$ cat src/rtl/goal_referee.sv
// goal_referee: match referee FSM for a two-player ball game, clocked once per video frame.
//
// States: IDLE -> PLAY -> GOAL -> RESPAWN -> PLAY ... -> OVER -> IDLE.
//
// Ports:
//   Reset            async active-high reset
//   frame_clk        one rising edge per video frame
//   keycode[7:0]     USB keycode; 8'h28 (Enter) starts or restarts a match
//   BallX/Y/S        ball centre and half-size
//   LGoalX/LGoalSX   left goal centre X and half-width
//   RGoalX/RGoalSX   right goal centre X and half-width
//   GoalY/GoalSY     shared goal centre Y and half-height
//   AllowInput       high only in PLAY
//   BallReset        respawn request to the ball block (IDLE, RESPAWN, OVER)
//   GameOver         high only in OVER
//   ScoreP1/ScoreP2  goal counts, saturating at 15
//   TimeLeft         match seconds remaining
//   Winner           00 none, 01 P1, 10 P2, 11 draw; meaningful in OVER
//
// Build option: define REFEREE_TIMER_EN to include the match timer. Without it the
// timer is removed, TimeLeft reads 0 and a match ends only on score.

module goal_referee #(
  parameter int unsigned WIN_SCORE        = 5,
  parameter int unsigned FRAMES_PER_SEC   = 60,
  parameter int unsigned MATCH_SECS       = 90,
  parameter int unsigned CELEBRATE_FRAMES = 120
) (
  input  logic       Reset,
  input  logic       frame_clk,
  input  logic [7:0] keycode,
  input  logic [9:0] BallX,
  input  logic [9:0] BallY,
  input  logic [9:0] BallS,
  input  logic [9:0] LGoalX,
  input  logic [9:0] LGoalSX,
  input  logic [9:0] RGoalX,
  input  logic [9:0] RGoalSX,
  input  logic [9:0] GoalY,
  input  logic [9:0] GoalSY,
  output logic       AllowInput,
  output logic       BallReset,
  output logic       GameOver,
  output logic [3:0] ScoreP1,
  output logic [3:0] ScoreP2,
  output logic [6:0] TimeLeft,
  output logic [1:0] Winner
);

  typedef enum logic [2:0] {StIdle, StPlay, StGoal, StRespawn, StOver} state_e;

  localparam int unsigned CelW = (CELEBRATE_FRAMES > 1) ? $clog2(CELEBRATE_FRAMES) : 1;
  localparam logic [CelW-1:0] CelLast = CelW'(CELEBRATE_FRAMES - 1);

  function automatic logic [10:0] sat_sub(input logic [9:0] a, input logic [9:0] b);
    return (a >= b) ? ({1'b0, a} - {1'b0, b}) : 11'd0;
  endfunction

  function automatic logic [3:0] sat_inc(input logic [3:0] s);
    return (s == 4'hF) ? s : s + 4'd1;
  endfunction

  state_e          state_q, state_d;
  logic            key_prev_q, key_prev_d;
  logic [3:0]      score_p1_q, score_p1_d;
  logic [3:0]      score_p2_q, score_p2_d;
  logic [CelW-1:0] cel_q, cel_d;
  logic [1:0]      winner_q, winner_d;
  logic            allow_input_q, allow_input_d;
  logic            ball_reset_q, ball_reset_d;
  logic            game_over_q, game_over_d;

  logic key_hit, start_evt;
  logic y_ok, left_goal, right_goal, win_reached;
  logic time_zero;

  assign key_hit   = (keycode == 8'h28);
  // Only the press edge counts, so a held Enter cannot bounce OVER->IDLE->PLAY.
  assign start_evt = key_hit & ~key_prev_q;

  assign y_ok       = sat_sub(BallY, BallS) >= sat_sub(GoalY, GoalSY);
  assign left_goal  = y_ok && (({1'b0, BallX} + {1'b0, BallS}) <= ({1'b0, LGoalX} + {1'b0, LGoalSX}));
  assign right_goal = y_ok && (sat_sub(BallX, BallS) >= sat_sub(RGoalX, RGoalSX));

  assign win_reached = (32'(score_p1_q) >= WIN_SCORE) || (32'(score_p2_q) >= WIN_SCORE);

`ifdef REFEREE_TIMER_EN
  localparam int unsigned FcW = (FRAMES_PER_SEC > 1) ? $clog2(FRAMES_PER_SEC) : 1;
  localparam logic [FcW-1:0] FcLast   = FcW'(FRAMES_PER_SEC - 1);
  localparam logic [6:0]     MatchInit = 7'(MATCH_SECS);

  logic [FcW-1:0] frame_cnt_q, frame_cnt_d;
  logic [6:0]     time_left_q, time_left_d;

  assign time_zero = (time_left_q == 7'd0);
  assign TimeLeft  = time_left_q;

  // The timer only advances in PLAY, so it stays frozen through GOAL and RESPAWN.
  always_comb begin
    frame_cnt_d = frame_cnt_q;
    time_left_d = time_left_q;
    if (state_q == StIdle && start_evt) begin
      frame_cnt_d = '0;
      time_left_d = MatchInit;
    end else if (state_q == StPlay) begin
      if (frame_cnt_q == FcLast) begin
        frame_cnt_d = '0;
        if (!time_zero) time_left_d = time_left_q - 7'd1;
      end else begin
        frame_cnt_d = frame_cnt_q + FcW'(1);
      end
    end else if (state_q == StRespawn) begin
      frame_cnt_d = '0;
    end
  end

  always_ff @(posedge frame_clk or posedge Reset) begin
    if (Reset) begin
      frame_cnt_q <= '0;
      time_left_q <= MatchInit;
    end else begin
      frame_cnt_q <= frame_cnt_d;
      time_left_q <= time_left_d;
    end
  end
`else
  logic unused_timer_cfg;
  assign unused_timer_cfg = ^{FRAMES_PER_SEC, MATCH_SECS};
  assign time_zero        = 1'b0;
  assign TimeLeft         = 7'd0;
`endif

  always_comb begin
    state_d    = state_q;
    key_prev_d = key_hit;
    score_p1_d = score_p1_q;
    score_p2_d = score_p2_q;
    cel_d      = cel_q;

    unique case (state_q)
      StIdle: begin
        if (start_evt) begin
          state_d    = StPlay;
          score_p1_d = 4'd0;
          score_p2_d = 4'd0;
        end
      end
      StPlay: begin
        // A goal on the final-second edge is still scored before the match ends.
        if (left_goal) begin
          score_p2_d = sat_inc(score_p2_q);
          cel_d      = '0;
          state_d    = StGoal;
        end else if (right_goal) begin
          score_p1_d = sat_inc(score_p1_q);
          cel_d      = '0;
          state_d    = StGoal;
        end else if (time_zero) begin
          state_d = StOver;
        end
      end
      StGoal: begin
        if (cel_q == CelLast) begin
          state_d = (win_reached || time_zero) ? StOver : StRespawn;
        end else begin
          cel_d = cel_q + CelW'(1);
        end
      end
      StRespawn: state_d = StPlay;
      StOver: begin
        if (start_evt) state_d = StIdle;
      end
      default: state_d = StIdle;
    endcase

    winner_d = 2'b00;
    if (state_d == StOver) begin
      if (score_p1_d > score_p2_d)      winner_d = 2'b01;
      else if (score_p2_d > score_p1_d) winner_d = 2'b10;
      else                              winner_d = 2'b11;
    end

    // Outputs are registered from the next state so they line up with state_q.
    allow_input_d = (state_d == StPlay);
    game_over_d   = (state_d == StOver);
    ball_reset_d  = (state_d == StIdle) || (state_d == StRespawn) || (state_d == StOver);
  end

  always_ff @(posedge frame_clk or posedge Reset) begin
    if (Reset) begin
      state_q       <= StIdle;
      key_prev_q    <= 1'b0;
      score_p1_q    <= 4'd0;
      score_p2_q    <= 4'd0;
      cel_q         <= '0;
      winner_q      <= 2'b00;
      allow_input_q <= 1'b0;
      ball_reset_q  <= 1'b1;
      game_over_q   <= 1'b0;
    end else begin
      state_q       <= state_d;
      key_prev_q    <= key_prev_d;
      score_p1_q    <= score_p1_d;
      score_p2_q    <= score_p2_d;
      cel_q         <= cel_d;
      winner_q      <= winner_d;
      allow_input_q <= allow_input_d;
      ball_reset_q  <= ball_reset_d;
      game_over_q   <= game_over_d;
    end
  end

  assign AllowInput = allow_input_q;
  assign BallReset  = ball_reset_q;
  assign GameOver   = game_over_q;
  assign ScoreP1    = score_p1_q;
  assign ScoreP2    = score_p2_q;
  assign Winner     = winner_q;

endmodule
$ cat config.mk
export PLATFORM = ihp-sg13g2
export DESIGN_NAME = goal_referee
export DESIGN_NICKNAME = d
export VERILOG_FILES = /design/src/rtl/goal_referee.sv
export SDC_FILE = /design/constraint.sdc
export NUM_CORES = 1
export LEC_CHECK = 0
export BUFFER_PORTS_ARGS = -buffer_cell sg13g2_buf_2
export CORE_MARGIN = 25
export CORE_UTILIZATION = 30
export CTS_CLUSTER_DIAMETER = 80
export CTS_CLUSTER_SIZE = 4
export DETAILED_ROUTE_END_ITERATION = 8
export HOLD_SLACK_MARGIN = 0.1
export PLACE_DENSITY = 0.58
export SLEW_MARGIN = 20
export SYNTH_ARGS = -nofsm -noshare
export SYNTH_HDL_FRONTEND = slang
export SYNTH_SLANG_ARGS = --single-unit
export TNS_END_PERCENT = 50
$ cat constraint.sdc
create_clock -name frame_clk -period 3.5 [get_ports frame_clk]
set_input_delay 0.35 -clock frame_clk [delete_from_list [all_inputs] [get_ports frame_clk]]
set_output_delay 0.35 -clock frame_clk [all_outputs]
set_load 0.05 [all_outputs]
## Yosys cells after proc, flatten, opt, wreduce, memory -nomap -nowiden

Cells that the tools add are included.

| word-level totals | value |
|---|---|
| register bits | 24 |
| output and inout bits | 20 |
| logic and storage cells | 80 |

| operators by class | value |
|---|---|
| add/subtract/negate cells | 9 |
| order comparisons | 11 |
| equality and inequality tests | 13 |
| mux-type cells | 27 |
| bitwise operators | 2 |
| reduce and logical (&&, ||, !) cells | 9 |

Operators by type and width:

| kind | number |
|---|---|
| $mux 11 | 4 |
| $sub 10x10->11 | 4 |
| $ge 10x10->1 | 4 |
| $mux 4 | 7 |
| $add 10x10->11 | 2 |
| $ge 11x11->1 | 2 |
| $mux 7 | 3 |
| $mux 3 | 6 |
| $pmux 4 s2 | 2 |
| $pmux 3 s5 | 1 |
| $pmux 7 s2 | 1 |
| $le 11x11->1 | 1 |
| $eq 3x2->1 const B | 3 |
| $add 4x1->4 const B | 2 |
| $eq 4x4->1 const B | 2 |
| $eq 8x6->1 const B | 1 |
| $ge 4x3->1 const B | 2 |
| $gt 4x4->1 | 2 |
| $add 7x1->7 const B | 1 |
| $eq 7x7->1 const B | 1 |
| $eq 3x1->1 const B | 2 |
| $eq 3x3->1 const B | 2 |
| $logic_not 3->1 | 2 |
| $mux 2 | 2 |
| 9 further kinds | 12 |

## Logic depth before layout (Yosys ltp)

Gate-level depths: netlist of the first run.

| depth | value |
|---|---|
| word-level depth | 11 |
| gate-level depth with buffers | 21 |
| depth with buffers taken out | 16 |

## Worst setup path after synthesis of the first run

No wires, ideal clock.

| timing path | value |
|---|---|
| path type | input to register |
| from | in LGoalSX[0] |
| to | reg winner_q[1], in the netlist Winner[1] |
| arrival time | 2.629 ns |
| required time | 3.378 ns |
| path slack | 0.749 ns |
| stages | 19 |
| buffers on the path | 3 |
| cell sequence | buf_4 > a21o_2 > a221oi_1 > nor2_1 > xnor2_1 > a221oi_1 > nor4_1 > or4_1 > a221oi_1 > a22oi_1 > a221oi_1 > or3_2 > buf_8 > nand3_1 > o21ai_1 > buf_4 > a21oi_2 > a22oi_1 > o21ai_1 |

| on the way | value |
|---|---|
| longest elaborated chain between the ends | 8 |
| elaborated cells on any way between the ends | 13 |
| those cells by class | 1 x add/sub; 2 x order compare; 1 x eq/ne; 8 x mux; 1 x reduce/logical |

Ends and longest elaborated chain:

| element | RTL line | RTL |
|---|---|---|
| start: declaration | 36 | `input logic [9:0] LGoalSX,` |
| $add 10x10->11 | 82 | `assign left_goal = y_ok && (({1'b0, BallX} + {1'b0, BallS}) <= ({1'b0, LGoalX} + {1'b0, LGoalSX}));` |
| $le 11x11->1 | 82 |  |
| $logic_and 1x1->1 | 82 |  |
| $mux 4 | 150 | `if (left_goal) begin` |
| $pmux 4 s2 | 140 | `unique case (state_q)` |
| net score_p1_d[3] | 65 | `logic [3:0] score_p1_q, score_p1_d;` |
| $gt 4x4->1 | 178 | `if (score_p1_d > score_p2_d) winner_d = 2'b01;` |
| $mux 2 | 178 |  |
| $mux 2 | 177 | `if (state_d == StOver) begin` |
| net winner_d[1] | 68 | `logic [1:0] winner_q, winner_d;` |
| end signal: assignment | 206 | `winner_q <= winner_d;` |
| end: declaration | 68 |  |

The timed path passes the listed nets, and every way through them passes these cells.
A chain may end at the register's enable or synchronous reset.

## Final worst setup path of the first run

| timing path | value |
|---|---|
| from | in BallS[1] |
| to | reg winner_q[1], in the netlist Winner[1] |

| on the way | value |
|---|---|
| longest elaborated chain between the ends | 10 |
| elaborated cells on any way between the ends | 24 |
| those cells by class | 3 x add/sub; 6 x order compare; 1 x eq/ne; 12 x mux; 2 x reduce/logical |

Ends and longest elaborated chain:

| element | RTL line | RTL |
|---|---|---|
| start: declaration | 34 | `input logic [9:0] BallS,` |
| $sub 10x10->11 or $ge 10x10->1 (tied branches) | 56 | `return (a >= b) ? ({1'b0, a} - {1'b0, b}) : 11'd0;` |
| $mux 11 | 56 |  |
| $ge 11x11->1 (on tied branches) | 81, 83 |  |
| $logic_and 1x1->1 | 83 | `assign right_goal = y_ok && (sat_sub(BallX, BallS) >= sat_sub(RGoalX, RGoalSX));` |
| $mux 4 | 154 | `end else if (right_goal) begin` |
| $mux 4 | 150 |  |
| $pmux 4 s2 | 140 |  |
| $gt 4x4->1 | 178 |  |
| $mux 2 | 178 |  |
| $mux 2 * | 177 |  |
| net winner_d[1] | 68 |  |

Mark *: on every way through the listed nets, which the timed path passes. The rest lies on a longest branch.

==> results of run 1 <==
## placed cells by master, fill, tap and decap left out, drive strengths merged
master / count
or3: 12
a21oi: 71
nor2b: 30
and2: 30
nand3: 30
or4: 10
nand2: 70
inv: 53
and3: 11
a22oi: 19
nor4: 15
nand4: 17
nor3: 36
a21o: 25
dfrbpq: 23
nand2b: 57
nand3b: 7
or2: 20
xnor2: 47
nor2: 79
and4: 7
tielo: 7
a221oi: 34
xor2: 22
mux2: 8
o21ai: 77
buf: 132
## layer usage
layer / wire length (µm) / vias up / global-route usage, % / part of all wire [%]
Metal5: 0 / - / 0 / 0
Metal3: 11000 / 54 / 9.96 / 47
Metal1: - / 3198 / - / -
Metal2: 11900 / 2607 / 13.1 / 52
Metal4: 230 / 0 / 0 / 0.99
## critical path: cells and delay by family
family / cells / cell delay (ns)
buffers and inverters: 1 / 0.10
AO/OA/AOI/OAI: 11 / 1.73
AND/OR/NAND/NOR: 4 / 0.70
XOR/XNOR: 1 / 0.27
## power breakdown
| group | switching (mW) | internal, mW |
|---|---|---|
| Sequential | 0.0410 | 0.435 |
| Combinational | 0.459 | 0.294 |
| Clock | 0.0629 | 0.106 |
| Total | 0.563 | 0.836 |
## final cells by class
class / count / share of cell area (%)
tie cells: 7 / 0.499
multi-input cells: 734 / 73.4
clock inverters: 1 / 0.0534
flip-flops and latches: 23 / 11.1
inverters: 52 / 2.81
clock buffers: 5 / 1.16
repair buffers: 127 / 11.0
## logic make-up (layout without fill, tap and decap cells)
group / count (synthesis) / after routing / share of synthesized area [%]
simple gates: 431 / 431 / 41.4
other cells: 1 / 7 / 0.0759
mux: 8 / 8 / 1.54
flops: 23 / 23 / 11.8
xor+xnor: 69 / 69 / 10.5
buf+inv: 113 / 185 / 10.0
compound gates: 226 / 226 / 24.8
## state kept, by name (all words and copies together) (netlist names)
signal      flops
key_prev_q      1
state_q         2
cel_q           7
Winner          2
GameOver        1
ScoreP2         4
AllowInput      1
BallReset       1
ScoreP1         4
## worst paths after layout
check	start	end	slack (ns)	cells past startpoint
worst max-delay path	BallS[1]	Winner[1]	0.35	17
worst min-delay path	cel_q[2]	cel_q[2]	0.30	1
worst max register to register	state_q[0]	Winner[1]	1.65	10
worst min register to register	cel_q[2]	cel_q[2]	0.30	1
max in group asynchronous	Reset	key_prev_q	2.71	3
min in group asynchronous	Reset	GameOver	0.47	2
==> impl_metrics.yaml, run 1 <==
clocking:
  h-tree-depth: 2
  cts-resized-gates: 0
  clkLatencyLatePin_ns: 0.14
  cts_buffers: 5
  cts_root_buf: "buf_8"
  clk_pin_slew_worst_paths_ns: 0.03
  cts.sinks: 23
  hold_buffers: 0
  clk_path_buf_depth: 2
  cts_setup_buffers: 0
  cts_tree: "done"
synthesis:
  yosysUniqueCellTypes: 41
  synth_ff_type: "dfrbpq_1"
  netlist.area_leader.share_pct: 11.8
  synth.avg_cell_area_um2: 11.0
  yosysWarnings: 1
  synth_top_cell_by_area: "dfrbpq_1"
  synth_area_leaders: "dfrbpq_1 12%, o21ai_1 7.3%, xnor2_1 7.1%"
  yosysSeqAreaShare_pct: 11.8
  synth-seq-cells: 23
  netlist_instances: 871
  synth_area_um2: 9560
  yosysMostFrequentCell: "nor2_1"
  synth_common_cells: "79 x nor2_1, 77 x o21ai_1, 70 x a21oi_1, 69 x nand2_1, 57 x nand2b_1"
timing:
  relSlewSlack_pct: 81.2
  drv_slew: 0
  drv_fanout: 0
  fin_skew_ns: 0.00217
  layout_min_cycle_time_ns: 3.15
  final_hold_viol_count: 0
  tightest_slew_ns: 0.470
  rsz0062_at_grt: "no"
  fin_crit_sh_pct: 90.1
  whs_ns: 0.297
  setup-violations-final: 0
  max_freq_mhz: 317
  final.setup.tns_ns: 0
  fin_ws_ns: 0.346
floorplanning:
  start_util_pct: 30.9
  die_area_um2: 52200
  dieHeight_um: 229
  io_pins: 120
  taps: 0
  design.core.area_um2: 31000
  num_rows: 46
  fp.dieW_um: 229
drt:
  ant_nets: 0
  wl_per_cell_um: 24.4
  dr.pass1.iters: 4
  drt_iter0_markers: 343
  routed_wirelength_um: 23100
  vias: 5859
  drc_errors: 0
  avgViaCountPerCell: 6.17
worst_setup_path:
  start_kind: "input pin"
  critical_path.cell_chain: "buf_2 -> xor2_1 -> o21ai_1 -> a221oi_1 -> o21ai_1 -> a221oi_1 -> nor4_1 -> or4_1 -> a221oi_1 -> a22oi_1 -> a221oi_1 -> or3_2 -> nand3_1 -> o21ai_1 -> a21oi_2 -> a22oi_1 -> o21ai_1"
  crit_slowest_cell: "xor2_1"
  cp.arrival_ns: 3.17
  worstPathMaxFanout: 8
  worstPathRequired_ns: 3.52
  critPathKind: "in -> reg"
  worstSetupEndpointType: "flip-flop"
  critPathMaxStageDelay_ns: 0.27
power_and_ir_drop:
  p_leak_nw: 1320
  power_density_nw_per_um2: 137
  total_power_mw: 1.40
  irDropWorstVdd_v: 0.00334
final_layout:
  fin_cells: 949
  nFillCells: 2195
  seqCellArea_um2: 1130
  drive_above_1_share_pct: 14.0
  areaGrowthSynthToFinish_pct: 6.51
  diodes: 0
  multi_input_area_um2: 7470
  finish.utilization_pct: 32.9
  final_area_um2: 10200
  fin_nets: 1050
place:
  pre_cts_ws_ns: 0.214
  hpwl_um: 20200
  dpl-instance-area_um2: 10100
  place_inst: 943
  gp_congestion: 0.519
  port_buffers: 112
grt:
  grt.overflow.total: 0
  grt_pass1_wl_um: 35900
  grt_start_max_net_pins: 9
  antenna_found_initial: 0
  track_usage_pct: 5.70
  grt_pass1_vias: 5979
hold_path:
  hp-class: "reg -> reg"
status:
  status: "completed"
job:
  drv_cap: 0
(Power assumes the default switching activity.)
==> inputs of run 2 (changes only) <==
--- a/config.mk
+++ b/config.mk
@@ -6,13 +6,15 @@
 export NUM_CORES = 1
 export LEC_CHECK = 0
 export BUFFER_PORTS_ARGS = -buffer_cell sg13g2_buf_2
+export CELL_PAD_IN_SITES_DETAIL_PLACEMENT = 1
+export CELL_PAD_IN_SITES_GLOBAL_PLACEMENT = 2
 export CORE_MARGIN = 25
 export CORE_UTILIZATION = 30
 export CTS_CLUSTER_DIAMETER = 80
 export CTS_CLUSTER_SIZE = 4
 export DETAILED_ROUTE_END_ITERATION = 8
 export HOLD_SLACK_MARGIN = 0.1
-export PLACE_DENSITY = 0.58
+export PLACE_DENSITY = 0.86
 export SLEW_MARGIN = 20
 export SYNTH_ARGS = -nofsm -noshare
 export SYNTH_HDL_FRONTEND = slang
==> run 2 against run 1 <==
Net effect: sequential share of layout area is essentially flat; critical path depth grew 1; maximum frequency grew 0.64%; global-route usage grew 0.41 points; combinational power is essentially flat; largest power group unchanged; clock power is essentially flat; design area is essentially flat; sequential power is essentially flat; cell count shrank 0.11%.
==> impl_metrics.yaml, run 2 (synthesis gave the netlist of run 1 again) <==
drt:
  wl_per_cell_um: 25.7
  avgViaCountPerCell: 6.25
  metal3_wirelength_um: 11300
  drt_iter0_markers: 261
  routed_wirelength_um: 24400
  metal4WireLength_um: 224
  wl_metal2_um: 12800
  ant_nets: 0
  drc_errors: 0
  top_layer: "Metal4"
  dr.pass1.iters: 4
  vias: 5924
power_and_ir_drop:
  power_frac_seq_pct: 34.0
  p_int_mw: 0.835
  p_leak_nw: 1240
  total_power_mw: 1.40
  pwr-share-clk_pct: 12.0
  irDropWorstVdd_v: 0.00238
  sw_frac_of_total_pct: 40.4
  switchingPower_mw: 0.568
  p_comb_share_pct: 53.9
  power_density_nw_per_um2: 138
clocking:
  clkLatencyLatePin_ns: 0.14
  hold_buffers: 0
  clk_pin_slew_worst_paths_ns: 0.03
  cts_setup_buffers: 0
  h-tree-depth: 2
  cts-resized-gates: 0
  cts_tree: "done"
  cts_buffers: 5
  cts.sinks: 23
  clk_path_buf_depth: 2
  cts_root_buf: "buf_8"
worst_setup_path:
  r2r-end: "Winner[1]"
  critical_path.cell_chain: "buf_2 -> buf_1 -> a21o_1 -> a221oi_1 -> o21ai_1 -> a21o_1 -> nand4_1 -> a221oi_1 -> and2_1 -> a21oi_1 -> a22oi_1 -> a221oi_1 -> nor3_2 -> nand4_1 -> a221oi_1 -> nor3_2 -> nand2b_1 -> o21ai_1"
  worstSetupStartpoint: "BallS[0]"
  rrSetupSlack_ns: 1.58
  critPathKind: "in -> reg"
  path_common_cell: "a221oi_1"
  critPathMaxStageDelay_ns: 0.33
  worstSetupEndpointType: "flip-flop"
  crit_family: "compound AO/OA/AOI/OAI gates"
  worstPathMaxFanout: 7
  endpoint: "Winner[1]"
  path_depth: 18
  ff2ff_path_depth: 10
  crit_slowest_cell: "o21ai_1"
  worstPathRequired_ns: 3.51
  worst-path-buf-inv: 2
  reg2reg_from: "state_q[0]"
  start_kind: "input pin"
  cp.arrival_ns: 3.15
hold_path:
  hp-class: "reg -> reg"
final_layout:
  layout_commonest_cell: "buf_2"
  drive_above_1_share_pct: 14.0
  areaGrowthSynthToFinish_pct: 6.43
  nFillCells: 2476
  fin_nets: 1049
  largest_reg_flops: 7
  final_cell_mix: "112 x buf_2, 79 x nor2_1, 77 x o21ai_1"
  top_register: "cel_q"
  diodes: 0
place:
  hpwl_um: 21300
  port_buffers: 112
  gp_congestion: 0.519
timing:
  rsz0062_at_grt: "no"
  fin_crit_sh_pct: 89.5
  fin_skew_ns: 0.00156
  drv_slew: 0
  layout_min_cycle_time_ns: 3.13
  final.setup.tns_ns: 0
  tightest_slew_ns: 0.464
  setup-violations-final: 0
  drv_fanout: 0
  final_hold_viol_count: 0
  relSlewSlack_pct: 81.5
  max_freq_mhz: 319
floorplanning:
  design.core.area_um2: 31000
  fp.dieW_um: 229
  taps: 0
  num_rows: 46
  start_util_pct: 30.9
  die_area_um2: 52200
  dieHeight_um: 229
  io_pins: 120
grt:
  grt.overflow.total: 0
  grt_start_max_net_pins: 9
  grt_pass1_vias: 6390
  track_usage_pct: 6.11
  antenna_found_initial: 0
  grt_pass1_wl_um: 38600
status:
  status: "completed"
job:
  drv_cap: 0
[run 2: cell type report]
type	count	area [µm²]	share of cell area, %
Clock buffer	5	118	1.16
Clock inverter	1	5.44	0.0535
Inverter	52	287	2.82
Multi-Input combinational cell	734	7470	73.4
Sequential cell	23	1130	11.1
Tie cell	7	50.8	0.499
Timing Repair Buffer	126	1120	11.0
[run 2: how the worst min path moves through the flow]
stage               startpoint  endpoint  slack [ns]  depth (start not counted)
global route          cel_q[6]  cel_q[6]        0.32                          2
detailed placement    cel_q[2]  cel_q[2]        0.30                          1
global placement      cel_q[2]  cel_q[2]        0.29                          1
CTS                   cel_q[2]  cel_q[2]        0.30                          1
floorplan             cel_q[2]  cel_q[2]        0.27                          1
finish                cel_q[2]  cel_q[2]        0.30                          1
[run 2: metal layers]
| layer | vias up | track usage [%] |
|---|---|---|
| Metal1 | 3193 | - |
| Metal5 | - | 0 |
| Metal3 | 48 | 10.5 |
| Metal2 | 2683 | 14.4 |
| Metal4 | 0 | 0 |
[run 2: metrics by stage]
step / hold slack (ns) / instances / area, µm² / util (%) / setup WS [ns]
4_1_cts: 0.305 / 948 / 10200 / 32.9 / 0.382
3_3_place_gp: 0.290 / 942 / 10100 / 32.5 / 0.302
5_1_grt: 0.325 / 948 / 10200 / 32.9 / 0.0413
2_1_floorplan: 0.272 / 877 / 9610 / - / 0.749
3_5_place_dp: 0.300 / 942 / 10100 / 32.5 / 0.239
6_report: 0.302 / 948 / 10200 / 32.9 / 0.366
[run 2: worst register-to-register path, stage by stage, from the launching register on]
cell and delay [ns]:
dfrbpq_1 0.23, inv_1 0.10, nor2_1 0.21, nand2b_1 0.10
or4_1 0.22, a221oi_1 0.21, nand3_1 0.17, o21ai_1 0.28
a21oi_2 0.13, a22oi_1 0.11, o21ai_1 0.06
[run 2: power by group through the flow]
stage / combinational (mW) / sequential (mW) / clock (mW)
after floorplan: 0.557 / 0.509 / 0
final: 0.757 / 0.478 / 0.169
after CTS: 0.763 / 0.479 / 0.172
after detailed placement: 0.760 / 0.481 / 0
after global routing: 0.851 / 0.486 / 0.181
after global placement: 0.749 / 0.480 / 0
==> inputs of run 3 (changes only) <==
--- a/config.mk
+++ b/config.mk
@@ -8,13 +8,13 @@
 export BUFFER_PORTS_ARGS = -buffer_cell sg13g2_buf_2
 export CELL_PAD_IN_SITES_DETAIL_PLACEMENT = 1
 export CELL_PAD_IN_SITES_GLOBAL_PLACEMENT = 2
-export CORE_MARGIN = 25
-export CORE_UTILIZATION = 30
+export CORE_UTILIZATION = 34
 export CTS_CLUSTER_DIAMETER = 80
 export CTS_CLUSTER_SIZE = 4
 export DETAILED_ROUTE_END_ITERATION = 8
 export HOLD_SLACK_MARGIN = 0.1
-export PLACE_DENSITY = 0.86
+export PLACE_DENSITY = 0.94
+export REMOVE_ABC_BUFFERS = 1
 export SLEW_MARGIN = 20
 export SYNTH_ARGS = -nofsm -noshare
 export SYNTH_HDL_FRONTEND = slang
==> run 3 against run 2 <==
Net effect: worst hold slack improved by 0.0031 ns; non-clock buffer count unchanged; cell count unchanged; first-iteration DRC count increased by 2.3%; clock skew about the same; utilization increased by 4.6 points; critical path depth decreased by 1; critical path type unchanged; largest cell class unchanged.
==> impl_metrics.yaml, run 3 (synthesis gave the netlist of run 1 again) <==
final_layout:
  largest_reg_flops: 7
  layout_commonest_cell: "buf_2"
  diodes: 0
  fin_nets: 1049
  drive_above_1_share_pct: 14.0
  top_register: "cel_q"
  final_cell_mix: "112 x buf_2, 79 x nor2_1, 77 x o21ai_1"
  areaGrowthSynthToFinish_pct: 6.43
worst_setup_path:
  r2r-end: "Winner[1]"
  crit_slowest_cell: "nand4_1"
  worstPathRequired_ns: 3.52
  path_common_cell: "o21ai_1"
  worstPathMaxFanout: 8
  cp.arrival_ns: 3.13
  start_kind: "input pin"
  ff2ff_path_depth: 10
  critical_path.cell_chain: "buf_2 -> nor2b_1 -> o21ai_1 -> a221oi_1 -> o21ai_1 -> nand4_1 -> o21ai_1 -> nand3_1 -> a221oi_1 -> nor3_1 -> or4_1 -> a221oi_1 -> nand3_1 -> o21ai_1 -> a21oi_2 -> a22oi_1 -> o21ai_1"
  critPathMaxStageDelay_ns: 0.31
  path_depth: 17
  endpoint: "Winner[1]"
  worstSetupStartpoint: "BallS[1]"
  crit_family: "compound AO/OA/AOI/OAI gates"
  worstSetupEndpointType: "flip-flop"
  critPathKind: "in -> reg"
  reg2reg_from: "state_q[0]"
  rrSetupSlack_ns: 1.59
  worst-path-buf-inv: 1
power_and_ir_drop:
  power_density_nw_per_um2: 139
  total_power_mw: 1.41
  p_leak_nw: 992
  irDropWorstVdd_v: 0.00245
hold_path:
  hp-class: "reg -> reg"
timing:
  whs_ns: 0.305
  setup-violations-final: 0
  rsz0062_at_grt: "no"
  drv_slew: 0
  relSlewSlack_pct: 85.4
  final_hold_viol_count: 0
  fin_skew_ns: 0.00143
  drv_fanout: 0
  tightest_slew_ns: 0.367
  max_freq_mhz: 322
  fin_crit_sh_pct: 88.8
  layout_min_cycle_time_ns: 3.11
  final.setup.tns_ns: 0
drt:
  wl_per_cell_um: 25.1
  dr.pass1.iters: 4
  ant_nets: 0
  drt_iter0_markers: 267
  vias: 6032
  drc_errors: 0
  routed_wirelength_um: 23800
  avgViaCountPerCell: 6.36
grt:
  grt_pass1_vias: 6231
  antenna_found_initial: 0
  track_usage_pct: 7.44
  grt_pass1_wl_um: 38100
  grt.overflow.total: 0
  grt_start_max_net_pins: 9
clocking:
  cts.sinks: 23
  cts_root_buf: "buf_8"
  clk_pin_slew_worst_paths_ns: 0.03
  hold_buffers: 0
  clk_path_buf_depth: 2
  cts_tree: "done"
  clkLatencyLatePin_ns: 0.14
  h-tree-depth: 2
  cts_buffers: 5
  cts-resized-gates: 0
  cts_setup_buffers: 0
floorplanning:
  taps: 0
  io_pins: 120
  num_rows: 43
  start_util_pct: 35.2
  fp.dieW_um: 203
  dieHeight_um: 203
  die_area_um2: 41100
  design.core.area_um2: 27200
status:
  status: "completed"
place:
  gp_congestion: 0.537
  hpwl_um: 20600
  port_buffers: 112
job:
  drv_cap: 0
-- run 3: cell counts in the layout (fill, tap and decap cells not counted) --
Identical to the previous run, type by type.
-- run 3: worst register-to-register path, stage by stage, from the launching register on --
cell and delay [ns]:
dfrbpq_1 0.23, inv_1 0.11, nor2_1 0.22, nand2b_1 0.10
or4_1 0.21, a221oi_1 0.19, nand3_1 0.16, o21ai_1 0.28
a21oi_2 0.13, a22oi_1 0.10, o21ai_1 0.06
-- run 3: layout make-up --
cell class,count,area [µm²]
fillers,2199,17000
tie cells,7,50.8
clock inverters,1,5.44
clock buffers,5,118
repair buffers,126,1120
flip-flops and latches,23,1130
multi-input cells,734,7470
inverters,52,287
-- run 3: worst min path at each step --
stage / start / to / cells past startpoint
2_1_floorplan: cel_q[2] / cel_q[2] / 1
3_3_place_gp: cel_q[2] / cel_q[2] / 1
3_5_place_dp: cel_q[2] / cel_q[2] / 1
4_1_cts: cel_q[2] / cel_q[2] / 1
5_1_grt: cel_q[2] / cel_q[2] / 1
6_report: cel_q[2] / cel_q[2] / 1
-- run 3: report_power, final --
part	internal, mW	switching, mW	total [mW]
registers	0.435	0.0439	0.479
logic	0.294	0.468	0.763
clock network	0.106	0.0645	0.172
-- run 3: through the flow --
stage | utilization [%] | cell area (µm²) | worst slack, ns | instances
3_5_place_dp | 37.0 | 10100 | 0.230 | 942
3_3_place_gp | 37.0 | 10100 | 0.351 | 942
5_1_grt | 37.5 | 10200 | 0.0180 | 948
4_1_cts | 37.5 | 10200 | 0.381 | 948
2_1_floorplan | - | 8940 | 0.770 | 816
6_report | 37.5 | 10200 | 0.390 | 948
-- run 3: routing by layer --
metal,global-route usage (%),wire (µm)
Metal2,18.6,12800
Metal5,0,0
Metal3,11.8,10500
Metal4,0.0968,479
